File: src/rtl/async_fill_sequencer_if.sv
// Handshake bundle between the acquisition sequencer and its environment:
// trigger/enable inputs, FIFO backpressure, mux strobes and FIFO write port.
interface async_fill_sequencer_if;
  logic        fill_start;
  logic        fill_stop;
  logic        trigger;
  logic        dat_valid;
  logic        fifo_almost_full;
  logic [10:0] async_num_bursts;

  logic        select_fill_hdr;
  logic        select_waveform_hdr;
  logic        select_dat;
  logic        select_checksum;
  logic        checksum_init;
  logic        checksum_update;
  logic [22:0] current_waveform_num;
  logic [22:0] waveform_start_adr;
  logic [22:0] num_fill_bursts;
  logic        adc_acq_out_we;
  logic [22:0] adc_acq_out_adr;
  logic        trigger_lost;
  logic        overflow_err;
  logic        fill_done;
  logic        busy;

  // Sequencer side
  modport master (
    input  fill_start, fill_stop, trigger, dat_valid, fifo_almost_full,
           async_num_bursts,
    output select_fill_hdr, select_waveform_hdr, select_dat, select_checksum,
           checksum_init, checksum_update, current_waveform_num,
           waveform_start_adr, num_fill_bursts, adc_acq_out_we,
           adc_acq_out_adr, trigger_lost, overflow_err, fill_done, busy
  );

  // Environment side (trigger logic, mux, FIFO)
  modport slave (
    output fill_start, fill_stop, trigger, dat_valid, fifo_almost_full,
           async_num_bursts,
    input  select_fill_hdr, select_waveform_hdr, select_dat, select_checksum,
           checksum_init, checksum_update, current_waveform_num,
           waveform_start_adr, num_fill_bursts, adc_acq_out_we,
           adc_acq_out_adr, trigger_lost, overflow_err, fill_done, busy
  );
endinterface

File: src/rtl/async_fill_sequencer.sv
// Async-mode acquisition sequencer for one ADC channel. Drives the
// header/data/checksum mux strobes and the DDR3 write FIFO port.
//
// state    | meaning
// ---------+-----------------------------------------------------------
// IDLE     | no fill in progress
// ARMED    | fill open, waiting for a trigger or the end of the window
// WFM_HDR  | issuing a waveform header (stalls on FIFO backpressure)
// DATA     | issuing nb data bursts as dat_valid arrives (never stalls)
// FILL_HDR | issuing the fill header at burst address 0
// CHECKSUM | issuing the checksum word, then back to IDLE
module async_fill_sequencer (
  input  logic                    clk,
  input  logic                    reset,
  async_fill_sequencer_if.master  bus
);

  typedef enum logic [2:0] {
    IDLE     = 3'd0,
    ARMED    = 3'd1,
    WFM_HDR  = 3'd2,
    DATA     = 3'd3,
    FILL_HDR = 3'd4,
    CHECKSUM = 3'd5
  } state_t;

  localparam logic [22:0] WFM_NUM_MAX = 23'h7F_FFFF;

  state_t      r_state;
  logic [22:0] r_adr_cnt;
  logic [22:0] r_wfm_num;
  logic [22:0] r_wfm_start_adr;
  logic [22:0] r_num_fill_bursts;
  logic [22:0] r_out_adr;
  logic [10:0] r_burst_cnt;
  logic [10:0] r_nb;
  logic        r_stop_pend;
  logic        r_we;
  logic        r_trigger_lost;
  logic        r_overflow_err;
  logic        r_fill_done;

  logic        w_sel_wfm;
  logic        w_sel_dat;
  logic        w_sel_fh;
  logic        w_sel_ck;
  logic        w_any_sel;
  logic        w_cks_init;
  logic        w_last_burst;
  logic        w_wfm_sat;
  logic [22:0] w_adr_inc;
  logic [22:0] w_nfb_next;

  // Mux strobes: decode of registered state plus live inputs
  assign w_sel_wfm    = (r_state == WFM_HDR)  && !bus.fifo_almost_full;
  assign w_sel_dat    = (r_state == DATA)     && bus.dat_valid;
  assign w_sel_fh     = (r_state == FILL_HDR) && !bus.fifo_almost_full;
  assign w_sel_ck     = (r_state == CHECKSUM) && !bus.fifo_almost_full;
  assign w_any_sel    = w_sel_wfm | w_sel_dat | w_sel_fh | w_sel_ck;
  assign w_cks_init   = (r_state == IDLE) && bus.fill_start;

  assign w_adr_inc    = r_adr_cnt + 23'd1;
  // num_fill_bursts tracks adr_cnt+1; computed for the value adr_cnt moves to
  assign w_nfb_next   = r_adr_cnt + 23'd2;
  assign w_last_burst = (r_burst_cnt + 11'd1) == r_nb;
  assign w_wfm_sat    = (r_wfm_num == WFM_NUM_MAX);

  // Sequencer FSM, counters and registered outputs
  always_ff @(posedge clk or posedge reset) begin
    if (reset) begin
      r_state           <= IDLE;
      r_adr_cnt         <= '0;
      r_wfm_num         <= '0;
      r_wfm_start_adr   <= '0;
      r_num_fill_bursts <= '0;
      r_out_adr         <= '0;
      r_burst_cnt       <= '0;
      r_nb              <= '0;
      r_stop_pend       <= 1'b0;
      r_we              <= 1'b0;
      r_trigger_lost    <= 1'b0;
      r_overflow_err    <= 1'b0;
      r_fill_done       <= 1'b0;
    end else begin
      r_trigger_lost <= 1'b0;
      r_fill_done    <= 1'b0;

      // The mux registers its output, so the FIFO write trails the select
      r_we <= w_any_sel;
      if (w_any_sel) begin
        r_out_adr <= w_sel_fh ? 23'd0 : r_adr_cnt;
      end

      case (r_state)
        IDLE: begin
          if (bus.fill_start) begin
            // address 0 stays free for the fill header
            r_adr_cnt         <= 23'd1;
            r_num_fill_bursts <= 23'd2;
            r_wfm_num         <= '0;
            r_stop_pend       <= 1'b0;
            r_nb              <= bus.async_num_bursts;
            r_state           <= ARMED;
          end
        end

        ARMED: begin
          if (bus.fill_stop || r_stop_pend) begin
            // end of window wins over a coincident trigger
            r_state <= FILL_HDR;
            if (bus.trigger) begin
              r_trigger_lost <= 1'b1;
            end
          end else if (bus.trigger) begin
            if (w_wfm_sat) begin
              r_trigger_lost <= 1'b1;
            end else begin
              r_wfm_start_adr <= r_adr_cnt;
              r_state         <= WFM_HDR;
            end
          end
        end

        WFM_HDR: begin
          if (bus.trigger) begin
            r_trigger_lost <= 1'b1;
          end
          if (bus.fill_stop) begin
            r_stop_pend <= 1'b1;
          end
          if (w_sel_wfm) begin
            // mux samples the pre-increment index on this edge
            r_adr_cnt         <= w_adr_inc;
            r_num_fill_bursts <= w_nfb_next;
            r_wfm_num         <= r_wfm_num + 23'd1;
            r_burst_cnt       <= '0;
            r_state           <= (r_nb == 11'd0) ? ARMED : DATA;
          end
        end

        DATA: begin
          if (bus.trigger) begin
            r_trigger_lost <= 1'b1;
          end
          if (bus.fill_stop) begin
            r_stop_pend <= 1'b1;
          end
          if (bus.dat_valid) begin
            // datapath cannot stall; a burst under backpressure is flagged
            if (bus.fifo_almost_full) begin
              r_overflow_err <= 1'b1;
            end
            r_adr_cnt         <= w_adr_inc;
            r_num_fill_bursts <= w_nfb_next;
            r_burst_cnt       <= r_burst_cnt + 11'd1;
            if (w_last_burst) begin
              r_state <= r_stop_pend ? FILL_HDR : ARMED;
            end
          end
        end

        FILL_HDR: begin
          if (bus.trigger) begin
            r_trigger_lost <= 1'b1;
          end
          if (w_sel_fh) begin
            r_state <= CHECKSUM;
          end
        end

        CHECKSUM: begin
          if (bus.trigger) begin
            r_trigger_lost <= 1'b1;
          end
          if (w_sel_ck) begin
            r_fill_done <= 1'b1;
            r_state     <= IDLE;
          end
        end

        default: begin
          r_state <= IDLE;
        end
      endcase
    end
  end

  assign bus.select_waveform_hdr  = w_sel_wfm;
  assign bus.select_dat           = w_sel_dat;
  assign bus.select_fill_hdr      = w_sel_fh;
  assign bus.select_checksum      = w_sel_ck;
  assign bus.checksum_init        = w_cks_init;
  assign bus.checksum_update      = w_sel_dat;
  assign bus.current_waveform_num = r_wfm_num;
  assign bus.waveform_start_adr   = r_wfm_start_adr;
  assign bus.num_fill_bursts      = r_num_fill_bursts;
  assign bus.adc_acq_out_we       = r_we;
  assign bus.adc_acq_out_adr      = r_out_adr;
  assign bus.trigger_lost         = r_trigger_lost;
  assign bus.overflow_err         = r_overflow_err;
  assign bus.fill_done            = r_fill_done;
  assign bus.busy                 = (r_state != IDLE);

endmodule

File: src/flat_wrapper.sv
// flat-port wrapper written by rule: the top's interface ports become plain ports
module async_fill_sequencer_flat 
  (clk, reset, bus_fill_start, bus_fill_stop, bus_trigger, bus_dat_valid, bus_fifo_almost_full, bus_async_num_bursts, bus_select_fill_hdr, bus_select_waveform_hdr, bus_select_dat, bus_select_checksum, bus_checksum_init, bus_checksum_update, bus_current_waveform_num, bus_waveform_start_adr, bus_num_fill_bursts, bus_adc_acq_out_we, bus_adc_acq_out_adr, bus_trigger_lost, bus_overflow_err, bus_fill_done, bus_busy);
  async_fill_sequencer_if bus_i ();
  input  logic clk;
  input  logic reset;
  input wire logic [$bits(bus_i.fill_start)-1:0] bus_fill_start;
  input wire logic [$bits(bus_i.fill_stop)-1:0] bus_fill_stop;
  input wire logic [$bits(bus_i.trigger)-1:0] bus_trigger;
  input wire logic [$bits(bus_i.dat_valid)-1:0] bus_dat_valid;
  input wire logic [$bits(bus_i.fifo_almost_full)-1:0] bus_fifo_almost_full;
  input wire logic [$bits(bus_i.async_num_bursts)-1:0] bus_async_num_bursts;
  output wire logic [$bits(bus_i.select_fill_hdr)-1:0] bus_select_fill_hdr;
  output wire logic [$bits(bus_i.select_waveform_hdr)-1:0] bus_select_waveform_hdr;
  output wire logic [$bits(bus_i.select_dat)-1:0] bus_select_dat;
  output wire logic [$bits(bus_i.select_checksum)-1:0] bus_select_checksum;
  output wire logic [$bits(bus_i.checksum_init)-1:0] bus_checksum_init;
  output wire logic [$bits(bus_i.checksum_update)-1:0] bus_checksum_update;
  output wire logic [$bits(bus_i.current_waveform_num)-1:0] bus_current_waveform_num;
  output wire logic [$bits(bus_i.waveform_start_adr)-1:0] bus_waveform_start_adr;
  output wire logic [$bits(bus_i.num_fill_bursts)-1:0] bus_num_fill_bursts;
  output wire logic [$bits(bus_i.adc_acq_out_we)-1:0] bus_adc_acq_out_we;
  output wire logic [$bits(bus_i.adc_acq_out_adr)-1:0] bus_adc_acq_out_adr;
  output wire logic [$bits(bus_i.trigger_lost)-1:0] bus_trigger_lost;
  output wire logic [$bits(bus_i.overflow_err)-1:0] bus_overflow_err;
  output wire logic [$bits(bus_i.fill_done)-1:0] bus_fill_done;
  output wire logic [$bits(bus_i.busy)-1:0] bus_busy;
  assign bus_i.fill_start = bus_fill_start;
  assign bus_i.fill_stop = bus_fill_stop;
  assign bus_i.trigger = bus_trigger;
  assign bus_i.dat_valid = bus_dat_valid;
  assign bus_i.fifo_almost_full = bus_fifo_almost_full;
  assign bus_i.async_num_bursts = bus_async_num_bursts;
  assign bus_select_fill_hdr = bus_i.select_fill_hdr;
  assign bus_select_waveform_hdr = bus_i.select_waveform_hdr;
  assign bus_select_dat = bus_i.select_dat;
  assign bus_select_checksum = bus_i.select_checksum;
  assign bus_checksum_init = bus_i.checksum_init;
  assign bus_checksum_update = bus_i.checksum_update;
  assign bus_current_waveform_num = bus_i.current_waveform_num;
  assign bus_waveform_start_adr = bus_i.waveform_start_adr;
  assign bus_num_fill_bursts = bus_i.num_fill_bursts;
  assign bus_adc_acq_out_we = bus_i.adc_acq_out_we;
  assign bus_adc_acq_out_adr = bus_i.adc_acq_out_adr;
  assign bus_trigger_lost = bus_i.trigger_lost;
  assign bus_overflow_err = bus_i.overflow_err;
  assign bus_fill_done = bus_i.fill_done;
  assign bus_busy = bus_i.busy;
  async_fill_sequencer u_core (.clk(clk), .reset(reset), .bus(bus_i));
endmodule
File: config.mk
export PLATFORM = ihp-sg13g2
export DESIGN_NAME = async_fill_sequencer_flat
export DESIGN_NICKNAME = d
export VERILOG_FILES = /design/src/rtl/async_fill_sequencer_if.sv /design/src/rtl/async_fill_sequencer.sv /design/src/flat_wrapper.sv
export SDC_FILE = /design/constraint.sdc
export NUM_CORES = 1
export LEC_CHECK = 0
export BUFFER_PORTS_ARGS = -buffer_cell sg13g2_buf_2
export CORE_MARGIN = 20
export CORE_UTILIZATION = 29
export DETAILED_ROUTE_END_ITERATION = 10
export PLACE_DENSITY_LB_ADDON = 0.1
export SLEW_MARGIN = 20
export SYNTH_ARGS = -nofsm -noshare
export SYNTH_HDL_FRONTEND = slang
export SYNTH_SLANG_ARGS = --single-unit
File: constraint.sdc
create_clock -name clk -period 3.1 [get_ports clk]
set_input_delay 0.31 -clock clk [delete_from_list [all_inputs] [get_ports clk]]
set_output_delay 0.31 -clock clk [all_outputs]
set_load 0.05 [all_outputs]
==> results of run 1 <==
## routing by layer
layer	vias to the layer above	GRT usage (%)	part of all wire [%]
Metal5	-	0	0
Metal4	0	0	0.36
Metal3	30	10.7	47
Metal2	2688	14.9	52
Metal1	2999	-	-
## flip-flops by register name, summed over array words and instances (netlist names)
name,count
u_core.bus.adc_acq_out_we,1
u_core.bus.fill_done,1
u_core.bus.waveform_start_adr,23
u_core.bus.overflow_err,1
u_core.bus.adc_acq_out_adr,23
u_core.r_stop_pend,1
u_core.r_state,3
u_core.bus.current_waveform_num,23
u_core.bus.num_fill_bursts,23
u_core.bus.trigger_lost,1
u_core.r_nb,11
u_core.r_adr_cnt,23
u_core.r_burst_cnt,11
## cells in the mapped netlist (14+ instances only)
master    instances  area (µm²)
o21ai_1          72         653
nand4_1          18         196
nor2_1           48         348
nand3_1          27         245
dfrbpq_1        145        7100
mux2_1           34         617
buf_1            31         225
nand2_1         109         791
xor2_1           34         494
inv_1            27         147
xnor2_1          26         377
buf_4            14         203
a21oi_1          43         390
## area by class of cell
| type | count | area (µm²) |
|---|---|---|
| inverters | 28 | 154 |
| multi-input cells | 513 | 5270 |
| clock inverters | 15 | 81.6 |
| repair buffers | 189 | 1590 |
| flip-flops and latches | 145 | 7100 |
| fillers | 2860 | 28500 |
| clock buffers | 49 | 1500 |
## metrics by stage
step           std cells  hold slack (ns)  worst slack, ns
2_1_floorplan        745            0.285            0.109
3_3_place_gp         875            0.272             1.24
3_5_place_dp         875            0.276             1.15
4_1_cts              939           0.0776            0.971
5_1_grt              939           0.0730            0.794
6_report             939            0.104            0.960
## report_power, final
group	internal, mW	switching, mW	total [mW]
registers	2.92	0.166	3.08
logic	0.432	0.893	1.33
clock network	1.54	0.692	2.24
total	4.89	1.75	6.65
## cells by family (layout without fill, tap and decap cells)
| family | count (synthesis) | count (layout) | share of synthesized area (%) |
|---|---|---|---|
| and+or+nand+nor | 289 | 289 | 19.3 |
| muxes | 35 | 35 | 4.84 |
| AOI/OAI and AO/OA | 129 | 129 | 9.27 |
| buffers and inverters | 87 | 281 | 6.05 |
| xor gates and xnor gates | 60 | 60 | 6.61 |
| DFF | 145 | 145 | 53.9 |
## critical path, cell delays in order (launching register included)
cell and delay (ns):
dfrbpq_1 0.22, buf_1 0.17, inv_1 0.17, nand2_1 0.08
nor3_1 0.52, buf_2 0.30
## path summary, 6_finish.rpt
path / endpoint / slack (ns) / cells after the start
hold reg to reg: u_core.bus.num_fill_bursts[11] / 0.28 / 2
setup reg to reg: u_core.bus.waveform_start_adr[17] / 1.15 / 8
hold / removal: u_core.r_nb[5] / 0.10 / 3
setup / recovery: bus_select_fill_hdr / 0.96 / 5
min in group asynchronous: u_core.bus.waveform_start_adr[18] / 0.28 / 2
max in group asynchronous: u_core.bus.num_fill_bursts[9] / 2.04 / 5
==> reports/results.tsv, run 1 <==
metric	value	unit
status	finished, violations left	
failing checks	fanout limit	
htree depth	5	
Via density	6.09	
Die Width	253	µm
Initial DRC Count	199	
average wire per standard cell	32.2	µm
Syn Inst Count	745	
Syn Nets	763	
WL Metal4	110	µm
global-route wire length before repair	46000	µm
final slew viol count	0	
Slew @ Worst Pin	0.668	ns
Data required, critical path	2.79	ns
Die Area	64000	µm²
Metal3 WL	14300	µm
wl on Metal2	15900	µm
cell leakage power	1860	nW
Max Root-Sink Buffers	3	
RePlAce Congestion	0.538	
CTS clk-pin slew, worst paths	0.03	ns
die height	253	µm
final clock period utilization by the worst path	69.0	%
Clock Latency Late Sink	0.38	ns
WL final	30300	µm
core footprint	44200	µm²
I/O pins	121	
syn avg cell area	17.7	µm²
Critical path origin	u_core.r_state[1]	
total grt overflow	0	
max-cap violation count	0	
clk root buf	buf_8	
first-pass iteration count of the detailed router	4	
crit-path max FO	8	
initial antenna violation count	0	
Unique masters post-synth	37	
Ys Warns	1	
Hold Vio Cnt, Final	0	
cts bufs inserted	49	
vias in the first global route	6282	
post-CTS setup buffers	0	
fin area	15700	µm²
Critical Path End Type	primary output	
Min-Delay Path Class	input port to flip-flop	
final setup vio count	0	
Hold-fix buffers, CTS	0	
Max-slew headroom	73.4	%
Residual DRC	0	
Reg2Reg Launch Point	u_core.bus.current_waveform_num[3]	
CTS sink count	145	
startpoint types	flip-flop	
crit path kind	flip-flop to primary output	
Top FF cell, synth	dfrbpq_1	
post-detailed-route count of antenna-violating nets	0	
post-DP HPWL	23200	µm
Hold Startpoint	bus_async_num_bursts[5]	
RSZ-0062 raised after global routing	false	
largest net degree at the start of global routing	17	
Initial Utilization	29.8	%
share of cells above drive strength 1	18.8	%
vias	5717	
final critical-path required period	2.14	ns
CTS tree	built	
Layout area overhead	19.2	%
post-layout util	35.5	%
leading cell type in the layout, fill and taps excluded	dfrbpq_1	
nets@finish	944	
Core Rows	55	
# Taps	0	
Peak Freq	467	MHz
max-fanout violation count	1	
Yosys reg bits	145	
n_diodes	0	
most frequent cells in the layout	145 x dfrbpq_1, 120 x buf_2, 109 x nand2_1	
setup tns final	0	ns
post-synthesis sequential area ratio	53.9	%
post-layout power	6.65	mW
power density over the cells	423	nW/µm²
Cell Area, Placed	14100	µm²
Worst Skew	0.0150	ns
mapped cell area	13200	µm²
Worst VDD drop	5.25	mV
PortBufs	120	
Arrival @ worst endpoint	1.83	ns
Post-CTS Resized	0	
Tot GR Track Use	6.31	%
Note: power is estimated with default switching activity, not from simulation.
==> inputs of run 2 (changes only) <==
- ABC_AREA: not set -> 1
- clock period: 3.1 -> 1.95 ns (I/O delays scaled with it)
==> reports/results.tsv, run 2 <==
metric	value	unit
status	finished, violations left	
failing checks	fanout limit	
total grt overflow	0	
final clock period utilization by the worst path	91.3	%
PortBufs	120	
leading cell type in the layout, fill and taps excluded	dfrbpq_1	
Syn Nets	807	
Die Width	248	µm
crit path kind	flip-flop to primary output	
post-detailed-route count of antenna-violating nets	0	
WHS Path Cells	2	
placed cells	952	
vias	5949	
Ys Warns	1	
cts bufs inserted	49	
first-pass iteration count of the detailed router	4	
Unique masters post-synth	32	
Synth top cells by count	145 x dfrbpq_1, 113 x nand2_1, 112 x inv_1, 112 x o21ai_1, 55 x nand3_1	
Final Instance Count excl. Fillers	1030	
global-route wire length before repair	44700	µm
most used standard cell by instance count after synthesis	dfrbpq_1	
RSZ-0062 raised after global routing	false	
top cells by area, synth	dfrbpq_1 56%, o21ai_1 8.1%, nand2_1 6.5%	
I/O pins	121	
Via density	5.78	
Data required, critical path	1.75	ns
power density over the cells	698	nW/µm²
htree depth	5	
syn avg cell area	16.0	µm²
top cell type by total area after synthesis	dfrbpq_1	
most frequent cells in the layout	144 x dfrbpq_1, 131 x buf_2, 126 x inv_1	
crit-path max FO	8	
initial antenna violation count	0	
Core Rows	54	
post-synthesis sequential area ratio	56.4	%
Hold Vio Cnt, Final	0	
CTS clk-pin slew, worst paths	0.03	ns
max-fanout violation count	1	
vias in the first global route	6353	
die height	248	µm
area share of the leading cell type in the synthesized netlist	56.4	%
setup tns final	0	ns
Peak Freq	562	MHz
Max-slew headroom	87.1	%
Top FF cell, synth	dfrbpq_1	
Worst Skew	0.00565	ns
Slew @ Worst Pin	0.324	ns
largest net degree at the start of global routing	17	
mapped cell area	12600	µm²
clk root buf	buf_8	
Max Root-Sink Buffers	3	
post-DP HPWL	22900	µm
Yosys reg bits	145	
final slew viol count	0	
Die Area	61700	µm²
Tot GR Track Use	6.42	%
RePlAce Congestion	0.517	
# Taps	0	
startpoint types	flip-flop	
nets@finish	1035	
Critical Path End Type	primary output	
CTS tree	built	
average wire per standard cell	28.7	µm
Initial DRC Count	213	
core footprint	42400	µm²
n_diodes	0	
CTS sink count	145	
Layout area overhead	25.0	%
Arrival @ worst endpoint	1.59	ns
final critical-path required period	1.78	ns
Syn Inst Count	789	
cell leakage power	1750	nW
fill count	2754	
share of cells above drive strength 1	20.9	%
Initial Utilization	29.7	%
max-cap violation count	0	
Clock Latency Late Sink	0.37	ns
final setup vio count	0	
Residual DRC	0	
cells on worst reg2reg path	15	
WL final	29500	µm
Min-Delay Path Class	input port to flip-flop	
Worst VDD drop	9.72	mV
==> run 2: layer usage <==
layer | track usage [%] | routed length, µm | vias up | part of all wire, %
Metal1 | - | - | 3168 | -
Metal2 | 14.7 | 14900 | 2735 | 50
Metal5 | 0 | 0 | - | 0
Metal3 | 11.3 | 14500 | 46 | 49
Metal4 | 0 | 200 | 0 | 0.68
==> run 2: path summary, 6_finish.rpt <==
kind	start	endpoint	slack, ns
max in group asynchronous	reset	u_core.r_adr_cnt[5]	1.26
min in group asynchronous	reset	u_core.bus.current_waveform_num[4]	0.11
worst max-delay path	u_core.r_state[1]	bus_checksum_init	0.17
worst max register to register	u_core.r_adr_cnt[2]	u_core.bus.num_fill_bursts[21]	0.22
worst min register to register	u_core.bus.overflow_err	u_core.bus.overflow_err	0.28
worst min-delay path	bus_async_num_bursts[4]	u_core.r_nb[4]	0.03
==> run 2: where the power goes <==
part	switching, mW	internal, mW
clock network	1.09	2.45
logic	1.66	0.711
registers	0.257	4.82
==> run 2: repair_timing <==
action | CTS | global route
setup endpoints to repair | 0 | 23
hold buffers | 10 | 1
hold endpoints to repair | 10 | 1
setup buffers | 0 | 3
resized for setup | 0 | 4
==> run 2: cell type report <==
type                       instances  area (µm²)  share of cell area [%]
clock inverter                    15        81.6                   0.518
inverter                         118         662                    4.21
sequential                       145        7110                    45.1
clock buffer                      49        1500                    9.55
multi-input combinational        492        4500                    28.5
timing repair buffer             211        1900                    12.1
==> run 2: cells by family (layout without fill, tap and decap cells) <==
| kind of cell | Yosys count | in the layout | synth area share [%] |
|---|---|---|---|
| AND/OR/NAND/NOR | 315 | 315 | 21.5 |
| AO/OA/AOI/OAI | 156 | 156 | 11.5 |
| buffers and inverters | 152 | 393 | 8.01 |
| flip-flops | 145 | 145 | 56.4 |
| XOR/XNOR | 16 | 16 | 1.84 |
| multiplexers | 5 | 5 | 0.720 |
==> run 2: worst max-delay path, stage by stage (launching register included) <==
cell and delay (ns):
dfrbpq_1 0.18, inv_1 0.08, nor2_1 0.12, a21oi_1 0.08, a21o_1 0.14, nor2_1 0.09
buf_1 0.18, buf_2 0.17, buf_2 0.17
==> run 2: stage by stage <==
| stage | area (µm²) | power [mW] | utilization [%] | hold WS, ns | setup slack [ns] |
|---|---|---|---|---|---|
| floorplan | 12600 | 6.69 | - | 0.268 | 0.262 |
| CTS | 15700 | 11.1 | 37.0 | 0.000102 | 0.0757 |
| global route | 15700 | 11.5 | 37.1 | 0.00311 | 0.00249 |
| finish | 15700 | 11.0 | 37.1 | 0.0317 | 0.170 |
| detailed placement | 13900 | 7.51 | 32.9 | 0.276 | 0.126 |
| global placement | 13900 | 7.53 | 32.9 | 0.278 | 0.195 |
==> inputs of run 3 (changes only) <==
- clock period: 1.95 -> 1.83 ns (I/O delays scaled with it)
==> reports/results.tsv, run 3 (same netlist as run 2, synthesis figures left out) <==
metric	value	unit
status	finished, violations left	
failing checks	fanout limit	
vias	5984	
Worst Skew	0.00313	ns
Residual DRC	0	
Metal3 WL	14600	µm
max-fanout violation count	1	
WHS Path Cells	3	
leading cell type in the layout, fill and taps excluded	dfrbpq_1	
Data required, critical path	1.65	ns
n_diodes	0	
Hold Startpoint	bus_dat_valid	
first-pass iteration count of the detailed router	4	
global-route wire length before repair	44900	µm
Slew @ Worst Pin	0.424	ns
CP max-delay cell	dfrbpq_1	
Crit path largest cell delay	0.22	ns
I/O pins	121	
total grt overflow	0	
cts bufs inserted	49	
crit path kind	flip-flop to primary output	
startpoint types	flip-flop	
fin worst setup slack	0.130	ns
final slew viol count	0	
wl on Metal2	14700	µm
Hold Path End	u_core.r_burst_cnt[9]	
Initial DRC Count	179	
CTS clk-pin slew, worst paths	0.03	ns
CTS tree	built	
power density over the cells	734	nW/µm²
final critical-path required period	1.70	ns
max-cap violation count	0	
post-detailed-route count of antenna-violating nets	0	
final setup vio count	0	
PortBufs	120	
Clock Latency Late Sink	0.37	ns
Reg2Reg Launch Point	u_core.r_adr_cnt[1]	
cells along the critical path	nor2_2 > a21oi_1 > a21o_1 > nor2_2 > buf_8 > buf_4 > buf_2 > buf_4	
Final Instance Count excl. Fillers	1060	
Core Rows	54	
CTS sink count	145	
initial antenna violation count	0	
cells on worst reg2reg path	15	
placed cells	966	
fill count	2754	
crit-path max FO	8	
die height	248	µm
RR Endpoint	u_core.r_adr_cnt[21]	
r2r setup slk	0.14	ns
nets@finish	1065	
post-DP HPWL	23000	µm
Hold Vio Cnt, Final	0	
clk root buf	buf_8	
Min-Delay Path Class	input port to flip-flop	
RePlAce Congestion	0.516	
Max Root-Sink Buffers	3	
# Taps	0	
pre-CTS WS	0.00180	ns
Arrival @ worst endpoint	1.52	ns
Layout area overhead	27.6	%
most frequent cells in the layout	141 x dfrbpq_1, 130 x buf_2, 126 x inv_1	
Initial Utilization	29.7	%
WL final	29500	µm
RSZ-0062 raised after global routing	true	
Peak Freq	588	MHz
core footprint	42400	µm²
largest net degree at the start of global routing	17	
cell leakage power	1730	nW
WL Metal4	276	µm
Die Width	248	µm
multi-input logic area	4510	µm²
Register Area	7110	µm²
Tot GR Track Use	6.42	%
Max-slew headroom	83.1	%
average wire per standard cell	27.8	µm
Worst VDD drop	19.4	mV
Via density	5.65	
final clock period utilization by the worst path	92.9	%
htree depth	5	
Critical Path End Type	primary output	
share of cells above drive strength 1	21.5	%
vias in the first global route	6428	
Die Area	61700	µm²
==> run 3: cell types whose count changed in the layout (fill, tap and decap cells not counted), moves of 3 or more <==
cell and change:
nor2_2 +3, buf_1 +24, dfrbpq_2 +3, dfrbpq_1 -3
nor2_1 -3, buf_8 +4
==> run 3: layer usage <==
layer   share of wire (%)  track usage (%)
Metal2                 50             14.4
Metal4               0.94                0
Metal5                  0                0
Metal3                 49             11.5
==> run 3: timing repair <==
| item | 4_1_cts | 5_1_grt |
|---|---|---|
| endpoints found under the setup margin | 5 | 25 |
| gates resized for setup | 5 | 15 |
| hold buffers | 12 | 0 |
| pin swaps | 0 | 16 |
| hold endpoints to repair | 12 | 0 |
| setup buffers | 0 | 18 |
==> run 3: worst max path at each step <==
stage	from	end	slack, ns	depth (start not counted)
2_1_floorplan	u_core.bus.current_waveform_num[5]	u_core.bus.waveform_start_adr[0]	0.14	12
3_3_place_gp	u_core.r_adr_cnt[2]	u_core.bus.num_fill_bursts[21]	0.11	15
3_5_place_dp	u_core.bus.current_waveform_num[5]	u_core.bus.waveform_start_adr[12]	0.002	13
4_1_cts	u_core.r_state[2]	bus_checksum_init	0.01	8
5_1_grt	u_core.r_burst_cnt[2]	u_core.r_state[1]	-0.01	13
6_report	u_core.r_state[2]	bus_checksum_init	0.13	8
==> run 3: report_power, final <==
part,internal [mW],switching (mW),total [mW]
registers,5.14,0.251,5.39
clock network,2.61,1.15,3.77
logic,0.851,1.79,2.64
==> run 3: final cells by class <==
class	count	area share, %
clock inverter	15	0.508
clock buffer	49	9.35
inverter	118	4.14
sequential	145	44.2
multi-input combinational	492	28.1
timing repair buffer	241	13.7
==> run 3: per-stage QoR <==
step	area (µm²)	power [mW]	hold slack [ns]	utilization, %	setup TNS [ns]
detailed placement	14100	8.07	0.281	33.2	0
CTS	15900	11.9	0.0253	37.5	0
finish	16100	11.8	0.0448	37.9	0
global route	16100	12.4	0.0430	37.9	-0.0185
global placement	14100	8.10	0.278	33.2	0
floorplan	12600	7.12	0.268	-	0
==> run 3: critical path, delay by kind of cell, from the launching register on <==
| kind | cells | cell delay [ns] |
|---|---|---|
| compound gates | 2 | 0.26 |
| buf+inv | 4 | 0.49 |
| flops | 1 | 0.22 |
| simple gates | 2 | 0.18 |
